### src/rtl/pc_sequencer.sv
// Microsequencer program counter, instruction fetch handshake
// and return-address stack for call/return.
module pc_sequencer #(
    parameter int             AW        = 8,
    parameter int             DW        = 16,
    parameter int             DEPTH     = 4,
    parameter logic [AW-1:0]  RESET_VEC = '0
) (
    input  logic          clk,
    input  logic          rst_n,
    input  logic [AW-1:0] pc_next_in,
    output logic [AW-1:0] pc_out,
    output logic [AW-1:0] pc_inc,
    output logic          imem_req,
    input  logic          imem_ack,
    input  logic [DW-1:0] imem_data,
    output logic [DW-1:0] ir,
    output logic          ir_valid,
    input  logic          exec_done,
    input  logic          call,
    input  logic          ret,
    output logic [AW-1:0] ret_addr,
    output logic          stk_full,
    output logic          stk_empty,
    output logic          err
);

    localparam int PW = $clog2(DEPTH);

    localparam logic [1:0] S_IDLE  = 2'd0;
    localparam logic [1:0] S_FETCH = 2'd1;
    localparam logic [1:0] S_EXEC  = 2'd2;

    localparam logic [PW:0] SP_ONE  = (PW+1)'(1);
    localparam logic [PW:0] SP_FULL = (PW+1)'(DEPTH);

    logic [1:0]    state;
    logic [PW:0]   sp;
    logic [PW:0]   sp_m1;
    logic [AW-1:0] stk [DEPTH];

    logic step;
    logic do_push;
    logic do_pop;
    logic bad;

    assign pc_inc    = pc_out + AW'(1);
    assign imem_req  = (state == S_FETCH);
    assign stk_empty = (sp == '0);
    assign stk_full  = (sp == SP_FULL);
    assign sp_m1     = sp - SP_ONE;
    assign ret_addr  = stk_empty ? '0 : stk[sp_m1[PW-1:0]];

    // Stack moves only on a clean, in-range call or ret.
    assign step    = (state == S_EXEC) && exec_done;
    assign do_push = step && call && !ret && !stk_full;
    assign do_pop  = step && ret && !call && !stk_empty;
    assign bad     = step && ((call && ret) ||
                              (call && stk_full) ||
                              (ret && stk_empty));

    // Fetch/execute sequencing and instruction register capture.
    always_ff @(posedge clk or negedge rst_n) begin
        if (!rst_n) begin
            state    <= S_IDLE;
            ir       <= '0;
            ir_valid <= 1'b0;
        end else begin
            ir_valid <= 1'b0;
            case (state)
                S_IDLE:  state <= S_FETCH;
                S_FETCH: begin
                    if (imem_ack) begin
                        ir       <= imem_data;
                        ir_valid <= 1'b1;
                        state    <= S_EXEC;
                    end
                end
                S_EXEC: begin
                    if (exec_done) state <= S_FETCH;
                end
                default: state <= S_IDLE;
            endcase
        end
    end

    // Program counter advances only when the datapath completes.
    always_ff @(posedge clk or negedge rst_n) begin
        if (!rst_n) begin
            pc_out <= RESET_VEC;
        end else if (step) begin
            pc_out <= do_pop ? ret_addr : pc_next_in;
        end
    end

    // Return-address stack with saturating pointer.
    always_ff @(posedge clk or negedge rst_n) begin
        if (!rst_n) begin
            sp <= '0;
            for (int i = 0; i < DEPTH; i++) stk[i] <= '0;
        end else if (do_push) begin
            stk[sp[PW-1:0]] <= pc_inc;
            sp              <= sp + SP_ONE;
        end else if (do_pop) begin
            sp <= sp_m1;
        end
    end

    // Sticky misuse flag.
    always_ff @(posedge clk or negedge rst_n) begin
        if (!rst_n) begin
            err <= 1'b0;
        end else if (bad) begin
            err <= 1'b1;
        end
    end

endmodule

### config.mk
export PLATFORM = asap7
export DESIGN_NAME = pc_sequencer
export DESIGN_NICKNAME = d
export VERILOG_FILES = /design/src/rtl/pc_sequencer.sv
export SDC_FILE = /design/constraint.sdc
export NUM_CORES = 1
export LEC_CHECK = 0
export ABC_CLOCK_PERIOD_IN_PS = 625
export BUFFER_PORTS_ARGS = -buffer_cell BUFx2_ASAP7_75t_R
export CORE_UTILIZATION = 50
export CORNER = TC
export DETAILED_ROUTE_END_ITERATION = 6
export GPL_TIMING_DRIVEN = 0
export PLACE_DENSITY = 0.74
export SETUP_SLACK_MARGIN = 10.0
export SLEW_MARGIN = 10
export SYNTH_ARGS = -nofsm -noshare
export SYNTH_HDL_FRONTEND = slang
export SYNTH_SLANG_ARGS = --single-unit
export TNS_END_PERCENT = 20
### constraint.sdc
# times in ps, capacitances in fF
create_clock -name clk -period 625 [get_ports clk]
set_clock_uncertainty 5 [all_clocks]
set_input_delay 125 -clock clk [delete_from_list [all_inputs] [get_ports clk]]
set_output_delay 125 -clock clk [all_outputs]
set_load 5 [all_outputs]
## Yosys cells after proc, flatten, opt, wreduce, memory -nomap -nowiden

Index checks and enable logic that the tools add are counted.

| cells by class | value |
|---|---|
| add/sub/neg operators | 3 |
| $lt $le $gt $ge | 3 |
| equal/unequal tests | 5 |
| mux-type cells | 15 |
| bitwise operators | 2 |
| reductions and logical operators | 23 |

Operators with widths:

| cell | count |
|---|---|
| $mux 8 | 5 |
| $bwmux 32 | 1 |
| $bmux 8 s2 | 1 |
| $demux 8 s2 | 1 |
| $logic_and 1x1->1 | 12 |
| $add 8x1->8 const B | 1 |
| $ge 3x3->1 const B | 2 |
| $mux 3 | 2 |
| $not 2->3 | 2 |
| $pmux 2 s3 | 1 |
| $logic_not 1->1 | 4 |
| $mux 2 | 2 |
| $reduce_and 2->1 | 2 |
| $add 3x1->3 const B | 1 |
| $eq 3x3->1 const B | 1 |
| $logic_not 3->1 | 1 |
| $lt 3x1->1 const B | 1 |
| $sub 3x1->3 const B | 1 |
| $eq 2x1->1 const B | 1 |
| $eq 2x2->1 const B | 1 |
| $logic_not 2->1 | 1 |
| $logic_or 1x1->1 | 2 |
| $mux 1 | 2 |
| $ne 2x1->1 const B | 1 |
| other kinds (2) | 2 |

| storage, ports and cells | value |
|---|---|
| flip-flop bits (word level) | 63 |
| bits of input ports | 30 |
| output and inout bits | 45 |
| word-level logic and storage cells | 61 |

## Longest topological paths before layout

Gate-level depths: netlist (run 1).

| logic depth | value |
|---|---|
| word-level depth | 7 |
| gate-level depth with buffers | 7 |
| depth with buffers taken out | 5 |

## Worst setup path after synthesis (run 1)

No wires, ideal clock.

| timing | value |
|---|---|
| path kind | flip-flop to output port |
| start point | reg pc_out[0] |
| end point | out pc_inc[7] |
| arrival | 243.6 ps |
| data required time | 495.0 ps |
| setup slack | 251.4 ps |
| cell stages (with the launch flop) | 5 |
| path buffers | 1 |
| cell sequence | DFFASRHQNx1 > BUFx6f > OR5x1 > OR3x1 > XNOR2x1 |

| on the way | value |
|---|---|
| word-level cells in the longest chain between the ends | 1 |

RTL lines:

| what | RTL line | text |
|---|---|---|
| from (decl) | 12 | `output logic [AW-1:0] pc_out,` |
| from (signal assigned) | 92 | `pc_out <= do_pop ? ret_addr : pc_next_in;` |
| $add 8x1->8 | 47 | `assign pc_inc = pc_out + AW'(1);` |
| to (decl) | 13 | `output logic [AW-1:0] pc_inc,` |

Every way passes these cells.

## Final worst setup path (run 1)

| timing | value |
|---|---|
| start point | reg sp[0] |
| end point | out ret_addr[4] |

| on the way | value |
|---|---|
| word-level cells in the longest chain between the ends | 6 |
| elaborated cells between the ends (all ways) | 7 |
| those cells by class | add/sub (1); mux (4); bitwise (1); reduce/logical (1) |

RTL lines:

| what | RTL line | text |
|---|---|---|
| from (decl) | 38 | `logic [PW:0] sp;` |
| from (signal assigned) | 103 | `sp <= sp + SP_ONE;` |
| from (signal assigned) | 105 | `sp <= sp_m1;` |
| $sub 3x1->3 | 51 | `assign sp_m1 = sp - SP_ONE;` |
| $not 2->3 (implied by the code) | 52 | `assign ret_addr = stk_empty ? '0 : stk[sp_m1[PW-1:0]];` |
| $bmux 8 s2 | 52 |  |
| $mux 8 (implied by the code) (2 in series) | 52 |  |
| $mux 8 * | 52 |  |
| to (decl) | 22 | `output logic [AW-1:0] ret_addr,` |

Every way passes the cells marked *; elsewhere a longest branch is shown, timed or not. The select of a mux whose other input is x is not followed.

==> flow_summary.toml, run 1 <==
[power_and_ir_drop]
vdd_drop_max_mv = 3.069
switchingPower_mw = 0.2460
p_sw_share_pct = 44.52
seqPwrFrac_pct = 32.4
power.internal_mw = 0.3065
powerDensity_nw_per_um2 = 9082
combPwrFrac_pct = 53.7
clkPwrFrac_pct = 13.9
leakage_nw = 45.66
power_mw = 0.5525

[clock_tree]
cts_sinks = 63
clock_path_buffers = 2
clk_latency_ps = 62
holdBufCountCts = 0
ctsResizeCount = 0
cts-root-buf = "BUFx2"
path_clk_slew_ps = 32
cts-htree-levels = 3
cts_made_buffers = 9
cts_setup_buffers = 0
tritoncts = "built"

[grt]
grt_pass1_vias = 3401
gr-usage-all-layers_pct = 9.375
grt_max_degree = 64
grt_pass1_wl_um = 1672
grt-ovfl-total = 0

[timing]
worst_slew_pin_slew_ps = 113.4
hold_slack_ps = 61.15
fmax_ghz = 2.173
setup_violations = 0
rsz0062_at_grt = "no"
hold_violations = 0
drv_slew = 0
fin_crit_ps = 460.1
tns_ps = 0
layout_setup_ws_ps = 164.9
post-route-period-util_pct = 73.62
slew_headroom_pct = 64.56

[synthesis]
synth.distinct_cells = 31
synth.avg_cell_area_um2 = 0.1421
seq_area_frac_synth_pct = 48.98
ys_ff_latch = 63
synth_area_um2 = 48.76
synthCells = 343
ys_warn_count = 1

[detailed_routing]
drt_first_pass_iters = 5
routed_wl_um = 1043
drt_iter0_drc = 150
via_count = 3696
antenna_left = 0
drcViolationCount = 0
wl_per_cell_um = 1.840
avgViaCountPerCell = 6.519

[floorplan]
num_io_pins = 75
core_region_area_um2 = 95.53
die_w_um = 11.87
die_area_um2 = 141.0
start_util_pct = 51.04
fp.dieH_um = 11.87
num_rows = 36

[critical_path]
reg2reg_to = "stk[18]$_DFFE_PN0P_"
worstPathMaxFanout = 10
end_kind = "output pin"
required_ps = 495
cp-start-kind = "flip-flop"
r2r_slack_ps = 319
critPathArrivalTime_ps = 330
reg2reg_from = "sp[0]$_DFFE_PN0P_"
worst-setup-path-type = "reg -> out"
reg2reg_depth = 5

[place]
portBuffers = 73
dp_slack_ps = 234.0
placed_area_um2 = 58.89
place_congestion = 0.5380
dp.cells = 550
dp_hpwl_um = 787.6

[flow_run]
drv_cap = 0

[outcome]
status = "finished clean"

[cells_and_area]
area_growth_syn_to_layout_pct = 24.76
final_util_pct = 63.68
drive_gt1_share_pct = 38.38
stdcell_area_um2 = 60.83
finalNonFillerCells = 567
layout_commonest_cell = "BUFx2"
nNetsFinal = 521
antennaDiodeCount = 0
final_cell_mix = "95 x BUFx2, 63 x DFFASRHQNx1, 63 x TIEHIx1, 51 x INVx1, 37 x OA21x2"
fillers = 549

[hold_path]
min-delay-start = "err$_DFFE_PN0P_"
holdPathStages = 2
hold_end = "err$_DFFE_PN0P_"
hp-class = "reg -> reg"
[kinds of logic (layout without fill, tap and decap cells)]
family | Yosys count | count (layout) | share of synthesized area [%]
AOI/OAI and AO/OA | 99 | 99 | 21.41
xor gates and xnor gates | 7 | 7 | 2.333
buffers and inverters | 72 | 162 | 8.044
DFF | 63 | 63 | 48.98
other | 1 | 63 | 0.08971
and+or+nand+nor | 101 | 101 | 19.14
[critical path: stages, from the launching register on]
cell and delay [ps]:
DFFASRHQNx1 91, INVx1 33, BUFx2 42, OA211x2 46
OA21x2 27, BUFx2 28
[cell usage after synthesis, drive strengths merged]
master | instances | share of area, %
DFFASRHQN | 63 | 49
INV | 52 | 4.7
OA21 | 37 | 7.7
NAND2 | 36 | 6.5
AO21 | 29 | 5.2
BUF | 20 | 3.3
OA211 | 19 | 4.5
NOR2 | 18 | 3.2
AND2 | 14 | 2.5
OR3 | 12 | 2.2
AND3 | 8 | 1.4
AO221 | 8 | 2.4
XNOR2 | 6 | 2.0
OR5 | 5 | 1.2
NAND3 | 2 | 0.93
OAI21 | 2 | 0.48
OR2 | 2 | 0.36
OR4 | 2 | 0.42
AND4 | 1 | 0.21
AND5 | 1 | 0.24
AO22 | 1 | 0.27
AO32 | 1 | 0.24
AOI21 | 1 | 0.24
AOI22 | 1 | 0.30
TIEHI | 1 | 0.090
XOR2 | 1 | 0.33
[sequential cells by signal (all words and copies together) (netlist names)]
name      cells
pc_out        8
state         2
stk          32
err           1
ir_valid      1
ir           16
sp            3
[how the worst max path moves through the flow]
stage | endpoint | startpoint | depth (start not counted) | slack [ps]
2_1_floorplan | pc_inc[7] | pc_out[0]$_DFFE_PN0P_ | 4 | 251
3_3_place_gp | ret_addr[7] | sp[0]$_DFFE_PN0P_ | 5 | 235
3_5_place_dp | ret_addr[7] | sp[0]$_DFFE_PN0P_ | 5 | 234
4_1_cts | ret_addr[4] | sp[0]$_DFFE_PN0P_ | 5 | 161
5_1_grt | ret_addr[7] | sp[0]$_DFFE_PN0P_ | 5 | 146
6_report | ret_addr[4] | sp[0]$_DFFE_PN0P_ | 5 | 165
[final cells by class]
type,instances,area (µm²),share of cell area [%]
flip-flops and latches,63,23.88,39.26
multi-input cells,207,20.91,34.37
repair buffers,75,5.817,9.564
tie cells,63,2.756,4.530
inverters,52,2.289,3.763
well taps,72,2.100,3.452
plain buffers,20,1.633,2.685
clock buffers,13,1.283,2.109
clock inverters,2,0.1604,0.2637
[metal layers]
metal	part of all wire, %	up-vias	track usage, %	wire length, µm
M7	0	-	0	0
M2	36	2008	22.45	378
M3	46	267	17.92	479
M6	0	0	0	0
M5	4.3	0	2.861	45
M1	-	1373	-	-
M4	13	48	2.995	140
[power by group through the flow]
stage | Clock, mW | Sequential, mW | Combinational (mW)
after floorplan | 0 | 0.180 | 0.225
after global placement | 0 | 0.182 | 0.294
after detailed placement | 0 | 0.183 | 0.296
after CTS | 0.0780 | 0.179 | 0.297
after global routing | 0.0818 | 0.182 | 0.310
final | 0.0768 | 0.179 | 0.297
Note: power is estimated with default switching activity, not from simulation.
==> run 2, diff against run 1 <==
--- a/config.mk
+++ b/config.mk
@@ -5,7 +5,8 @@
 export SDC_FILE = /design/constraint.sdc
 export NUM_CORES = 1
 export LEC_CHECK = 0
-export ABC_CLOCK_PERIOD_IN_PS = 625
+export ABC_AREA = 1
+export ABC_CLOCK_PERIOD_IN_PS = 450
 export BUFFER_PORTS_ARGS = -buffer_cell BUFx2_ASAP7_75t_R
 export CORE_UTILIZATION = 50
 export CORNER = TC
==> constraint.sdc (replaced) <==
# times in ps, capacitances in fF
create_clock -name clk -period 450 [get_ports clk]
set_clock_uncertainty 5 [all_clocks]
set_input_delay 90 -clock clk [delete_from_list [all_inputs] [get_ports clk]]
set_output_delay 90 -clock clk [all_outputs]
set_load 5 [all_outputs]
==> run 2 against run 1 <==
Sequential share of layout area down 1.8 points. Hold slack worse by 38 ps. Combinational power up 81%. Die area up 3.8%. Count of clock-buffer cells in the layout up 2. First-iteration DRC count down 27%.
==> flow_summary.toml, run 2 <==
[cells_and_area]
stdcell_area_um2 = 63.69
drive_gt1_share_pct = 31.27
area_growth_syn_to_layout_pct = 24.94
reg_top3 = "stk (32), ir (16), pc_out (8)"
nNetsFinal = 543
layout_commonest_cell = "BUFx2"
regMostFlops = "stk"
final_cell_mix = "88 x BUFx2, 70 x INVx1, 63 x DFFASRHQNx1, 63 x TIEHIx1, 44 x AO21x1"
antennaDiodeCount = 0
fillers = 569
largest_reg_flops = 32

[detailed_routing]
wl_m4_um = 88
dr_wl_m3_um = 455
via_count = 3520
avgViaCountPerCell = 5.946
m2_length_um = 365
drt_iter0_drc = 110
antenna_left = 0
dr.max_layer_used = "M5"
wl_per_cell_um = 1.640
routed_wl_um = 971
drt_first_pass_iters = 3
drcViolationCount = 0

[synthesis]
synth.distinct_cells = 26
synthTopCellsByArea = "DFFASRHQNx1 47%, AO21x1 7.6%, INVx1 6.0%, NOR2x1 6.0%, AOI21x1 5.9%"
synth.avg_cell_area_um2 = 0.1400
synthFlopType = "DFFASRHQNx1"
seq_area_frac_synth_pct = 46.85
synth.largest_area_cell = "DFFASRHQNx1"
synthTopCellsByCount = "70 x INVx1, 63 x DFFASRHQNx1, 44 x AO21x1"
synth_area_um2 = 50.97
ys_ff_latch = 63
synth_top_area_share_pct = 46.85
synthCells = 364
synth.most_common_cell = "INVx1"
ys_warn_count = 1
synthArstFlopShare_pct = 100.0

[critical_path]
required_ps = 355
cp-start-kind = "flip-flop"
worst-setup-path-type = "reg -> out"
critPathArrivalTime_ps = 321
slowest_stage = "DFFASRHQNx1"
path_cells = "INVx1 -> NOR2x1 -> BUFx6f -> AOI22x1 -> AOI21x1 -> BUFx2"
path_buf_inv = 3
worstPathMaxFanout = 10
reg2reg_depth = 6
end_kind = "output pin"
crit_family = "buffers and inverters"
cp.depth = 6
cpPeakStageDelay_ps = 90

[floorplan]
die_area_um2 = 146.3
start_util_pct = 50.80
num_rows = 37
fp.dieH_um = 12.10
num_io_pins = 75
core_region_area_um2 = 100.3
die_w_um = 12.10

[grt]
grt_pass1_wl_um = 1597
grt-ovfl-total = 0
grt_max_degree = 64
gr-usage-all-layers_pct = 8.506
grt_pass1_vias = 3394

[power_and_ir_drop]
leakage_nw = 45.60
seqPwrFrac_pct = 29.9
p_sw_share_pct = 46.75
vdd_drop_max_mv = 5.463
switchingPower_mw = 0.4409
clkPwrFrac_pct = 12.9
combPwrFrac_pct = 57.2
power_mw = 0.9431
power.internal_mw = 0.5021
powerDensity_nw_per_um2 = 14810

[flow_run]
drv_cap = 0

[clock_tree]
holdBufCountCts = 0
tritoncts = "built"
path_clk_slew_ps = 32
ctsResizeCount = 0
cts_sinks = 63
cts_setup_buffers = 0
cts_made_buffers = 9
clk_latency_ps = 64
clock_path_buffers = 2
cts-htree-levels = 3
cts-root-buf = "BUFx2"

[timing]
worst_slew_pin_slew_ps = 83.71
fmax_ghz = 2.402
slew_headroom_pct = 73.84
hold_violations = 0
rsz0062_at_grt = "no"
tns_ps = 0
fin_crit_ps = 416.3
post-route-period-util_pct = 92.51
layout_setup_ws_ps = 33.70
setup_violations = 0
drv_slew = 0

[place]
dp_slack_ps = 101.3
dp_hpwl_um = 726.9
placed_area_um2 = 61.24
place_congestion = 0.5478
portBuffers = 74

[hold_path]
hp-class = "in -> async"

[outcome]
status = "finished clean"
run 2: cell count changes after synthesis, moves of 9 or more:
cell     previous run  this run
NAND2x1            36        18
AND2x2             14        29
OA21x2             37         0
INVx1              51        70
OA211x2            19         0
AO21x1             29        44
AOI21x1             1        26
NOR2x1             18        35
INVx2               1        10
AOI22x1             1        17
OR3x1              12         0
run 2: worst reg2reg max path, stage delays in order (launching register included):
cell,delay (ps)
DFFASRHQNx1,90
AND2x4,37
BUFx12f,20
AOI21x1,27
AOI21x1,40
AO21x1,40
NOR2x2,11
run 2: area by class of cell:
| cell class | instances | area [µm²] | area share [%] |
|---|---|---|---|
| flip-flops and latches | 63 | 23.88 | 37.50 |
| multi-input cells | 209 | 22.16 | 34.80 |
| repair buffers | 76 | 5.978 | 9.386 |
| inverters | 80 | 3.645 | 5.723 |
| tie cells | 63 | 2.756 | 4.327 |
| well taps | 74 | 2.158 | 3.388 |
| clock buffers | 15 | 1.662 | 2.610 |
| plain buffers | 11 | 1.371 | 2.152 |
| clock inverters | 1 | 0.07290 | 0.1145 |
run 2: cell families (layout without fill, tap and decap cells):
logic type	Yosys count	in the layout	share of synthesized area, %
buffers and inverters	91	183	9.840
other	1	63	0.08581
XOR/XNOR	8	8	2.546
AO/OA/AOI/OAI	93	93	19.77
flip-flops	63	63	46.85
AND/OR/NAND/NOR	108	108	20.91
run 2: stage by stage:
stage | cells | hold slack [ps] | util (%)
finish | 592 | 22.99 | 63.47
global route | 592 | 17.56 | 63.47
CTS | 590 | 33.19 | 62.76
detailed placement | 574 | 52.55 | 61.03
global placement | 574 | 51.17 | 61.03
floorplan | 426 | 48.69 | -
run 2: metal layers:
layer / vias up / global-route usage [%]
M4: 63 / 2.675
M6: 0 / 0
M3: 200 / 15.48
M7: - / 0
M2: 1896 / 19.88
M5: 0 / 4.304
M1: 1361 / -
run 2: path summary, 6_finish.rpt:
| kind | start | to | slack (ps) |
|---|---|---|---|
| max in group asynchronous | rst_n | pc_out[2]$_DFFE_PN0P_ | 313 |
| min in group clk | pc_next_in[3] | pc_out[3]$_DFFE_PN0P_ | 36 |
| worst max-delay path | sp[1]$_DFFE_PN0P_ | ret_addr[5] | 34 |
| worst min register to register | err$_DFFE_PN0P_ | err$_DFFE_PN0P_ | 51 |
| worst min-delay path | rst_n | ir[7]$_DFFE_PN0P_ | 23 |
| worst max register to register | sp[0]$_DFFE_PN0P_ | pc_out[7]$_DFFE_PN0P_ | 163 |
run 2: power by group through the flow:
stage / registers [mW] / clock network, mW / logic, mW
5_1_grt: 0.286 / 0.130 / 0.565
2_1_floorplan: 0.285 / 0 / 0.426
3_3_place_gp: 0.286 / 0 / 0.534
6_report: 0.282 / 0.122 / 0.539
4_1_cts: 0.283 / 0.123 / 0.540
3_5_place_dp: 0.288 / 0 / 0.538
==> run 3, diff against run 2 <==
--- a/config.mk
+++ b/config.mk
@@ -8,6 +8,7 @@
 export ABC_AREA = 1
 export ABC_CLOCK_PERIOD_IN_PS = 450
 export BUFFER_PORTS_ARGS = -buffer_cell BUFx2_ASAP7_75t_R
+export CORE_ASPECT_RATIO = 1.25
 export CORE_UTILIZATION = 50
 export CORNER = TC
 export DETAILED_ROUTE_END_ITERATION = 6
==> run 3 against run 2 <==
Via count shrank 3.2%. Clock power grew 9.8%. Sequential share of layout area shrank 0.17 points. Combinational power shrank 0.7%. Fmax shrank 0.59%. Routed wire length shrank 3.9%. Non-clock buffer count is the same. Hold slack gained 7.5 ps. Utilization grew 1.0 points. Register-to-register slack lost 2 ps. First-iteration DRC count shrank 38%. Global-route usage shrank 0.36 points.
==> flow_summary.toml, run 3 (synthesis gave the netlist of run 2 again) <==
[critical_path]
cp-start-kind = "flip-flop"
worst-setup-path-type = "reg -> out"
end_kind = "output pin"
worstPathMaxFanout = 6
required_ps = 355
cpPeakStageDelay_ps = 72
critPathArrivalTime_ps = 324
path_cells = "NOR2x1 -> NAND3x1 -> INVx1 -> AOI21x1 -> NOR2x1 -> INVx1 -> BUFx2"
slowest_stage = "DFFASRHQNx1"

[detailed_routing]
drt_first_pass_iters = 4
antenna_left = 0
wl_per_cell_um = 1.555
routed_wl_um = 933
avgViaCountPerCell = 5.682
via_count = 3409
drcViolationCount = 0
drt_iter0_drc = 68

[clock_tree]
cts_sinks = 63
cts_made_buffers = 9
cts-htree-levels = 3
clock_path_buffers = 2
ctsResizeCount = 0
holdBufCountCts = 0
cts-root-buf = "BUFx4"
cts_setup_buffers = 0
tritoncts = "built"
clk_latency_ps = 61
path_clk_slew_ps = 21

[grt]
grt_max_degree = 64
gr-usage-all-layers_pct = 8.146
grt_pass1_wl_um = 1540
grt-ovfl-total = 0
grt_pass1_vias = 3338

[cells_and_area]
antennaDiodeCount = 0
nNetsFinal = 543
regMostFlops = "stk"
finalNonFillerCells = 600
reg_top3 = "stk (32), ir (16), pc_out (8)"
final_util_pct = 64.47
area_growth_syn_to_layout_pct = 25.51
largest_reg_flops = 32
drive_gt1_share_pct = 31.08
layout_commonest_cell = "BUFx2"
final_cell_mix = "80 x BUFx2, 70 x INVx1, 63 x DFFASRHQNx1, 63 x TIEHIx1, 44 x AO21x1"

[floorplan]
fp.dieH_um = 13.29
die_area_um2 = 146.6
start_util_pct = 51.37
num_io_pins = 75
num_rows = 41
die_w_um = 11.03
core_region_area_um2 = 99.23

[power_and_ir_drop]
vdd_drop_max_mv = 5.235
powerDensity_nw_per_um2 = 14870
leakage_nw = 45.88

[timing]
layout_setup_ws_ps = 31.23
hold_violations = 0
slew_headroom_pct = 70.26
worst_slew_pin_slew_ps = 95.18
fin_crit_ps = 418.8
post-route-period-util_pct = 93.06
setup_violations = 0
fmax_ghz = 2.388
hold_slack_ps = 30.50
tns_ps = 0
drv_slew = 0
rsz0062_at_grt = "no"

[place]
portBuffers = 74
dp_slack_ps = 99.82
dp.cells = 582
place_congestion = 0.5430
dp_hpwl_um = 742.8

[outcome]
status = "finished clean"

[hold_path]
hp-class = "in -> async"

[flow_run]
drv_cap = 0
[run 3: cell types whose count changed in the layout (fill, tap and decap cells not counted)]
cell | previous run | this run
BUFx8 | 3 | 1
NAND3x2 | 2 | 1
NAND3x1 | 2 | 3
BUFx4 | 0 | 9
BUFx2 | 88 | 80
BUFx10 | 2 | 3
[run 3: layer usage]
layer / GRT usage [%] / wire length, µm
M2: 17.09 / 330
M3: 16.62 / 476
M6: 0 / 0
M5: 3.127 / 32
M7: 0 / 0
M4: 3.278 / 93
[run 3: final timing paths]
| path | to | startpoint | slack (ps) | depth (start not counted) |
|---|---|---|---|---|
| min in group clk | pc_out[3]$_DFFE_PN0P_ | pc_next_in[3] | 41 | 3 |
| hold / removal | pc_out[5]$_DFFE_PN0P_ | rst_n | 30 | 1 |
| max in group asynchronous | stk[27]$_DFFE_PN0P_ | rst_n | 329 | 2 |
| setup reg to reg | pc_out[7]$_DFFE_PN0P_ | sp[0]$_DFFE_PN0P_ | 161 | 6 |
| setup / recovery | pc_inc[7] | pc_out[0]$_DFFE_PN0P_ | 31 | 7 |
| hold reg to reg | err$_DFFE_PN0P_ | err$_DFFE_PN0P_ | 51 | 1 |
[run 3: area by class of cell]
class,count,area (µm²)
repair buffers,76,5.978
tie cells,63,2.756
well taps,82,2.391
inverters,80,3.645
clock buffers,15,1.852
plain buffers,11,1.371
flip-flops and latches,63,23.88
multi-input cells,209,22.03
clock inverters,1,0.07290
fillers,564,35.25
[run 3: power by group]
part           switching, mW  leakage (nW)  total (mW)  internal (mW)
Combinational          0.331          33.0       0.535          0.204
Clock                 0.0577          2.45       0.134         0.0761
Sequential            0.0468          10.4       0.283          0.236
[run 3: through the flow]
stage / power, mW / cell area [µm²]
3_5_place_dp: 0.8241 / 61.47
5_1_grt: 0.9875 / 63.98
3_3_place_gp: 0.8186 / 61.47
2_1_floorplan: 0.7111 / 53.68
6_report: 0.9513 / 63.98
4_1_cts: 0.9561 / 63.39
[run 3: critical path: cells and delay by family, from the launching register on]
family / cells / cell delay [ps]
AO/OA/AOI/OAI: 1 / 16
AND/OR/NAND/NOR: 3 / 110
flip-flops: 1 / 72
buffers and inverters: 3 / 63
